File: src/rtl/ttl_74x169_pkg.sv
// Shared constants and operation encoding for the 74x169 up/down counter.
// The counter width is fixed by the TTL part being modelled.
package ttl_74x169_pkg;

  localparam int COUNTER_WIDTH = 4;

  localparam logic [COUNTER_WIDTH-1:0] TC_UP   = 4'hF;
  localparam logic [COUNTER_WIDTH-1:0] TC_DOWN = 4'h0;

  typedef enum logic [1:0] {
    OP_HOLD  = 2'd0,
    OP_LOAD  = 2'd1,
    OP_COUNT = 2'd2
  } count_op_e;

  // Load beats counting; counting needs both active-low enables asserted.
  function automatic count_op_e decode_op(input logic load, input logic ent, input logic enp);
    if (!load)
      return OP_LOAD;
    else if (!ent && !enp)
      return OP_COUNT;
    else
      return OP_HOLD;
  endfunction

endpackage

File: src/rtl/ttl_74x169.sv
// Synchronous 4-bit loadable up/down counter with active-low enables and an
// active-low ripple-carry output for cascading stages.
module ttl_74x169
  import ttl_74x169_pkg::*;
(
  input  logic                     clock,
  input  logic                     reset,
  input  logic                     load,
  input  logic                     ud,
  input  logic                     ent,
  input  logic                     enp,
  input  logic [COUNTER_WIDTH-1:0] d,
  output logic                     rco,
  output logic [COUNTER_WIDTH-1:0] q
);

  count_op_e                op;
  logic [COUNTER_WIDTH-1:0] terminal_count;

  assign op = decode_op(load, ent, enp);

  // NOTE: sequential state uses non-blocking assignments so every register
  // samples the pre-edge values, independent of statement order.
  always_ff @(posedge clock or posedge reset) begin
    if (reset) begin
      q <= '0;
    end else begin
      unique case (op)
        OP_LOAD:  q <= d;
        OP_COUNT: q <= ud ? q + COUNTER_WIDTH'(1) : q - COUNTER_WIDTH'(1);
        default:  q <= q;
      endcase
    end
  end

  // Combinational so the next stage's ent sees the carry before the shared edge.
  assign terminal_count = ud ? TC_UP : TC_DOWN;
  assign rco            = ~(~ent && (q == terminal_count));

endmodule

File: config.mk
export PLATFORM = ihp-sg13g2
export DESIGN_NAME = ttl_74x169
export DESIGN_NICKNAME = d
export VERILOG_FILES = /design/src/rtl/ttl_74x169_pkg.sv /design/src/rtl/ttl_74x169.sv
export SDC_FILE = /design/constraint.sdc
export NUM_CORES = 1
export LEC_CHECK = 0
export BUFFER_PORTS_ARGS = -buffer_cell sg13g2_buf_2
export CAP_MARGIN = 0
export CELL_PAD_IN_SITES_DETAIL_PLACEMENT = 0
export CELL_PAD_IN_SITES_GLOBAL_PLACEMENT = 1
export CORE_AREA = 25 25 88 91
export CTS_BUF_LIST = sg13g2_buf_8
export CTS_CLUSTER_DIAMETER = 150
export DETAILED_ROUTE_END_ITERATION = 12
export DIE_AREA = 0 0 113 116
export HOLD_SLACK_MARGIN = 0.03
export PLACE_DENSITY = 0.35
export SETUP_SLACK_MARGIN = 0.1
export SLEW_MARGIN = 0
export SYNTH_ARGS = -nofsm -noshare
export SYNTH_HDL_FRONTEND = slang
export SYNTH_SLANG_ARGS = --single-unit
File: constraint.sdc
create_clock -name clock -period 1.5 [get_ports clock]
set_input_delay 0.45 -clock clock [delete_from_list [all_inputs] [get_ports clock]]
set_output_delay 0.45 -clock clock [all_outputs]
set_load 0.005 [all_outputs]
# ---- Word level (Yosys, flattened, before mapping)
# Index checks and enable logic that the tools add are counted.
dict set report word_totals {
  output_inout_bits 5
  input_bits 10
  register_bits 4
}
dict set report classes {
  n_reduce_logical 5
  n_mux 5
  n_addsub 2
  n_bitwise 2
  eq_ne 3
}
# operator count
set op_table {}
lappend op_table {{two-way mux 4 bit} 2}
lappend op_table {{case mux 4 bit (2 select lines)} 1}
lappend op_table {{adder 4 x 1 -> 4 bit (second input constant)} 1}
lappend op_table {{== test 4 bit} 1}
lappend op_table {{two-way mux 2 bit} 2}
lappend op_table {{subtractor 4 x 1 -> 4 bit (second input constant)} 1}
lappend op_table {{== test 2 x 1 -> 1 bit (second input constant)} 1}
lappend op_table {{== test 2 bit (second input constant)} 1}
lappend op_table {{logical AND 1 bit} 2}
lappend op_table {{logical NOT 1 bit} 2}
lappend op_table {{inverter 1 bit} 2}
lappend op_table {{nonzero test 2 bit} 1}

# ---- Logic depth before layout (Yosys ltp)
# Gate-level depths: netlist of run 1.
dict set report logic_depth {
  word_depth 6
  mapped_depth 4
}

# ---- Worst setup path after synthesis of run 1
# OpenSTA, ideal clock, no wires.
dict set report synth_path {
  kind {in2out}
  from {in ud}
  to {out rco}
  required_time_ns 1.050
  cell_stages 3
  t_arrival_ns 0.765
  path_slack_ns 0.285
  n_path_buf 0
  path_cell_list {nor4_2 mux2_2 nand2b_1}
}
dict set report synth_between {
  elab_chain_len 4
}
# item line
set synth_rtl {}
lappend synth_rtl {{from (decl)} ttl_74x169.sv:9} ;# input logic ud,
lappend synth_rtl {{two-way mux 4 bit} ttl_74x169.sv:37} ;# assign terminal_count = ud ? TC_UP : TC_DOWN;
lappend synth_rtl {{== test 4 bit} ttl_74x169.sv:38} ;# assign rco = ~(~ent && (q == terminal_count));
lappend synth_rtl {{logical AND 1 bit} ttl_74x169.sv:38}
lappend synth_rtl {{inverter 1 bit} ttl_74x169.sv:38}
lappend synth_rtl {{to (decl)} ttl_74x169.sv:13} ;# output logic rco,
# Every way passes these cells.

# ---- Worst setup path in the final report of run 1
# Same ends and word-level chain as after synthesis.

==> results of run 1 <==
## worst max path at each step
stage	slack (ps)	cells past startpoint	end
5_1_grt	90	5	rco
2_1_floorplan	280	3	rco
3_3_place_gp	80	5	rco
3_5_place_dp	80	5	rco
4_1_cts	110	5	rco
6_report	140	5	rco
## per-layer routing
metal,vias up,share of wire,track usage
Metal3,2,0.71,0.0372
Metal5,-,0,0
Metal4,0,0.0017,0
Metal1,137,-,-
Metal2,121,0.28,0.0232
## cell families (layout without fill, tap and decap cells)
family,after synthesis,after routing
buf+inv,1,19
simple gates,11,11
mux,1,1
flops,4,4
xor+xnor,5,5
compound gates,6,6
## cell usage in the layout, fill, tap and decap left out
cell      instances
o21ai_1           2
nand2b_1          1
buf_2            13
nor2_1            4
nand2_1           1
nor3_1            1
dfrbpq_1          4
buf_8             4
and4_1            1
xnor2_1           2
xor2_1            3
nor4_2            1
and3_1            1
mux2_2            1
buf_1             1
nor2_2            1
a21oi_1           4
inv_1             1
## critical path, delay by kind of cell
| kind | cells | cell delay [ps] |
|---|---|---|
| buffers and inverters | 2 | 140 |
| and+or+nand+nor | 2 | 220 |
| muxes | 1 | 110 |
## metrics by stage
step	hold slack, ps	area (um2)	instances	total power [mW]
after detailed placement	391	590	42	0.217
after floorplan	360	463	28	0.190
after CTS	401	673	46	0.403
after global placement	395	590	42	0.218
after global routing	435	682	46	0.423
final	396	682	46	0.401
## layout make-up
cell class                      count  share of cell area
Sequential cell                     4               0.287
Multi-Input combinational cell     23               0.383
Inverter                            1             0.00798
Clock buffer                        3               0.104
Timing Repair Buffer               15               0.218
## report_power, final
group	switching, mW	internal (mW)
Combinational	0.0201	0.0305
Sequential	0.0118	0.155
Clock	0.0368	0.146
## timing repair
| action | in CTS | in global routing |
|---|---|---|
| endpoints found under the hold margin | 0 | 0 |
| resized for setup | 1 | 1 |
| setup buffers | 1 | 0 |
| pin swaps | 1 | 0 |
| endpoints found under the setup margin | 1 | 1 |
==> results.txt, run 1 <==
post-route setup slack: 137 ps
clock input transition at the sequential cells of the worst setup and hold paths: 20 ps
Leak: 211 nW
Reg area: 196 um2
Max Clk Rate: 733 MHz
Setup CP Type: input port to output pin
max reg flops: 4
Final Hold Violating Endpoints: 0
I/O Pins: 15
top-area cell type share of the netlist area: 0.424
Max FO, Critical Path: 5
cts bufs inserted: 3
Seq/Total Area, Yosys: 0.424
R2R Path End: q[3]
Filler cells: 297
H-Tree Depth: 1
CP required: 1050 ps
Hold Path Class: flip-flop to flip-flop
Clock Skews: 0.611 ps
slowest CP cell: and4_1
# clock sinks: 4
startpoint types: input port
Slew headroom: 0.940
starting density of the core: 0.115
Worst R2R Path Depth: 5
Root Driver: buf_8
# port buffers: 14
pin count of the biggest net entering global routing: 9
Hold Path Stages: 2
Max clock buf depth: 2
max-fanout violation count: 0
slowest stage delay, CP: 160 ps
WL Metal3: 862 um
Power per Cell Area: 588 nW/um2
CTS tree: done
Syn Inst Count: 28
post-synthesis simple-gate area fraction: 0.247
Mapped Area: 463 um2
die area: 13,100 um2
die extent in x: 113 um
Yosys reg bits: 4
n_diodes: 0
drt drc: 0
FP Rows: 17
worst r2r src: q[0]
RSZ-0062 raised after global routing: true
overall die height: 116 um
final wirelength: 1210 um
Hold Path End: q[3]
Synthesis Warnings: 1
prevailing post-synth register cell: dfrbpq_1
Nets: 58
layout cell share with drive strength beyond 1: 0.435
top cells by count, synth: a21oi_1, dfrbpq_1, nor2_1, xor2_1
run status: finished clean
vias in the first global route: 300
post-route antenna net violation count: 0
Crit. Startpoint: ud
Largest Register: q
via count: 260
synth unique cells: 15
DR pass1 iterations: 2
Metal2 Wirelength: 343 um
most area-hungry cell type in the Yosys netlist: dfrbpq_1
first-pass GRT wire length: 1940 um
Max Cap Viol: 0
Area contributors post-synth: dfrbpq_1, xor2_1, a21oi_1
DRT iter0 DRCs: 21
xor/xnor share of the synthesized area: 0.157
post-route setup TNS: 0 ps
final period utilization: 0.909
DP HPWL: 1020 um
Slew @ Worst Pin: 150 ps
Worst Hold Launch: q[3]
Final Setup Violations: 0
mux cell area share after synthesis: 0.0431
VDD IR max: 1160 uV
CP arrival: 910 ps
hold-fix buffers at CTS: 0
drt via density: 5.65
main combinational cell family by area after synthesis: simple AND/OR/NAND/NOR gates
multi-input logic area: 261 um2
Core ar.: 4010 um2
Avg WL per Cell: 26.3 um
n_taps: 0
Area Overhead vs Synth: 47.5%
post-synthesis compound-gate area fraction: 0.118
Routed Metal4 length: 2 um
Reg2Reg Setup Slack: 610 ps
Total GRT Usage: 0.0156
CP endpoint kind: output pin
gr ovfl total: 0
CP cell instances: buf_8 -> and4_1 -> mux2_2 -> nand2b_1 -> buf_2
syn_nets: 38
initial antenna violation count: 0
biggest regs: q: 4 flops
routability cong.: 0.510
min Tclk post-route: 1360 ps
Core Util, Final: 0.170
Post-Syn Area per Cell: 16.5 um2
Clock Latency Late Sink: 120 ps
pre-CTS setup slack: 81.6 ps
max-slew violations: 0
Power figures use the tool's default switching activity.
==> inputs of run 2 (changes only) <==
--- a/config.mk
+++ b/config.mk
@@ -5,6 +5,7 @@
 export SDC_FILE = /design/constraint.sdc
 export NUM_CORES = 1
 export LEC_CHECK = 0
+export ABC_AREA = 1
 export BUFFER_PORTS_ARGS = -buffer_cell sg13g2_buf_2
 export CAP_MARGIN = 0
 export CELL_PAD_IN_SITES_DETAIL_PLACEMENT = 0
@@ -15,7 +16,7 @@
 export DETAILED_ROUTE_END_ITERATION = 12
 export DIE_AREA = 0 0 113 116
 export HOLD_SLACK_MARGIN = 0.03
-export PLACE_DENSITY = 0.35
+export PLACE_DENSITY = 0.4
 export SETUP_SLACK_MARGIN = 0.1
 export SLEW_MARGIN = 0
 export SYNTH_ARGS = -nofsm -noshare
==> run 2 against run 1 <==
  * Setup slack got worse by 47 ps
  * Register-to-register slack lost 330 ps
  * Critical path depth grew 1
  * Sequential share of layout area down 6.9 points
  * Non-clock buffer count up 10
  * Via count is 30% higher
  * Clock-buffer cell count stayed put
  * First-iteration DRC count rose by 9.5%
  * Fmax decreased by 3.3%
  * Largest power group unchanged
  * Highest routed layer is now Metal3
==> results.txt, run 2 <==
mux cell area share after synthesis: 0
slowest stage delay, CP: 120 ps
clock input transition at the sequential cells of the worst setup and hold paths: 20 ps
gr ovfl total: 0
Max clock buf depth: 2
Max Clk Rate: 709 MHz
Slew headroom: 0.919
H-Tree Depth: 1
Slew @ Worst Pin: 203 ps
CP required: 1050 ps
top-area cell type share of the netlist area: 0.350
Clock Latency Late Sink: 120 ps
first-pass GRT wire length: 2450 um
CP cell instances: buf_16 -> buf_2 -> nand2b_1 -> and2_2 -> nand4_1 -> buf_2
vias in the first global route: 388
post-route antenna net violation count: 0
I/O Pins: 15
VDD IR max: 4770 uV
Power per Cell Area: 504 nW/um2
post-route setup TNS: 0 ps
Post-Syn Area per Cell: 12.5 um2
drt drc: 0
die area: 13,100 um2
cts bufs inserted: 3
Worst Hold Launch: q[3]
crit-path most repeated cell: buf_2
n_taps: 0
most area-hungry cell type in the Yosys netlist: dfrbpq_1
DR pass1 iterations: 2
R2R Path End: q[3]
xor/xnor share of the synthesized area: 0.0777
Hold Path Class: flip-flop to flip-flop
WL Metal3: 624 um
Hold Path Stages: 2
slowest CP cell: and2_2
initial antenna violation count: 0
most numerous cell in the Yosys netlist: nand2_1
Core ar.: 4010 um2
synth unique cells: 16
Area contributors post-synth: dfrbpq_1, nand2_1, o21ai_1
Clock Skews: 0.231 ps
layout cell share with drive strength beyond 1: 0.370
hold-fix buffers at CTS: 0
DRT iter0 DRCs: 23
main combinational cell family by area after synthesis: simple AND/OR/NAND/NOR gates
Avg WL per Cell: 21.9 um
pin count of the biggest net entering global routing: 7
Max Cap Viol: 0
n_diodes: 0
top cells by count, synth: nand2_1, inv_1, o21ai_1, dfrbpq_1, nand3_1
routability cong.: 0.481
Worst R2R Path Depth: 14
Placed Area: 695 um2
Seq/Total Area, Yosys: 0.350
Hold Path End: q[3]
post-synthesis simple-gate area fraction: 0.320
CP arrival: 960 ps
overall die height: 116 um
CP endpoint kind: output pin
Largest Register: q
top routing layer used: Metal3
Final Setup Violations: 0
via count: 337
startpoint types: input port
Setup CP Type: input port to output pin
Total Power: 452 uW
biggest regs: q: 4 flops
min Tclk post-route: 1410 ps
max-slew violations: 0
Leak: 196 nW
# port buffers: 14
Routed Metal4 length: 0 um
Filler cells: 304
Final Hold Violating Endpoints: 0
max reg flops: 4
final std cell area, no fill: 898 um2
CTS tree: done
final period utilization: 0.940
DP HPWL: 1310 um
Synthesis Warnings: 1
starting density of the core: 0.140
final wirelength: 1600 um
Total GRT Usage: 0.0187
Yosys reg bits: 4
Nets: 85
FP Rows: 17
prevailing post-synth register cell: dfrbpq_1
Crit. Startpoint: ud
drt via density: 4.62
worst r2r src: q[3]
Max FO, Critical Path: 3
syn_nets: 55
Syn Inst Count: 45
post-synthesis compound-gate area fraction: 0.175
max-fanout violation count: 0
Core Util, Final: 0.224
RSZ-0062 raised after global routing: true
run status: finished clean
Mapped Area: 561 um2
Area Overhead vs Synth: 60.2%
Metal2 Wirelength: 977 um
die extent in x: 113 um
most common cell after layout, fill and taps aside: buf_2
commonest cells after routing, fill and taps aside: buf_2, buf_1, nand2_1
# clock sinks: 4
Reg2Reg Setup Slack: 280 ps
Root Driver: buf_8
-- run 2: changes by cell type after synthesis, moves of 2 or more --
cell,delta
nand2_1,+8
inv_1,+5
nand3_1,+4
o21ai_1,+3
xor2_1,-3
a21oi_1,-2
a22oi_1,+2
-- run 2: final cells by class --
class	instances	area, um2	area share
Sequential cell	4	196	0.218
Timing Repair Buffer	25	245	0.273
Clock buffer	3	70.8	0.0788
Inverter	7	50.8	0.0566
Multi-Input combinational cell	34	336	0.374
-- run 2: how the worst max path moves through the flow --
stage | cells after the start | slack (ps) | to
finish | 6 | 90 | rco
global route | 15 | 6 | q[3]
CTS | 6 | 100 | rco
detailed placement | 6 | 60 | rco
global placement | 6 | 70 | rco
floorplan | 4 | 290 | rco
-- run 2: critical path: cells and delay by family --
kind	cells	cell delay (ps)
buffers and inverters	3	250
AND/OR/NAND/NOR	3	270
-- run 2: per-layer routing --
metal,vias up,global-route usage
Metal1,208,-
Metal2,129,0.0471
Metal3,0,0.0294
Metal4,0,0
Metal5,-,0
-- run 2: report_power, final --
part	internal [mW]	switching [mW]
sequential	0.158	0.0101
clock	0.146	0.0370
combinational	0.0537	0.0470
-- run 2: what timing repair did --
action,4_1_cts,5_1_grt
setup buffers,8,2
endpoints found under the setup margin,1,2
gates resized for setup,4,5
pin swaps,2,3
-- run 2: stage by stage --
stage	hold slack, ps	setup WS, ps	instances
CTS	322	104	71
global route	341	5.68	73
detailed placement	317	60.3	60
floorplan	299	293	45
global placement	323	68.4	60
finish	315	89.6	73
-- run 2: cells by family (layout without fill, tap and decap cells) --
group	count (synthesis)	count (layout)
AOI/OAI and AO/OA	10	10
DFF	4	4
buffers and inverters	7	35
and+or+nand+nor	21	21
xor gates and xnor gates	3	3
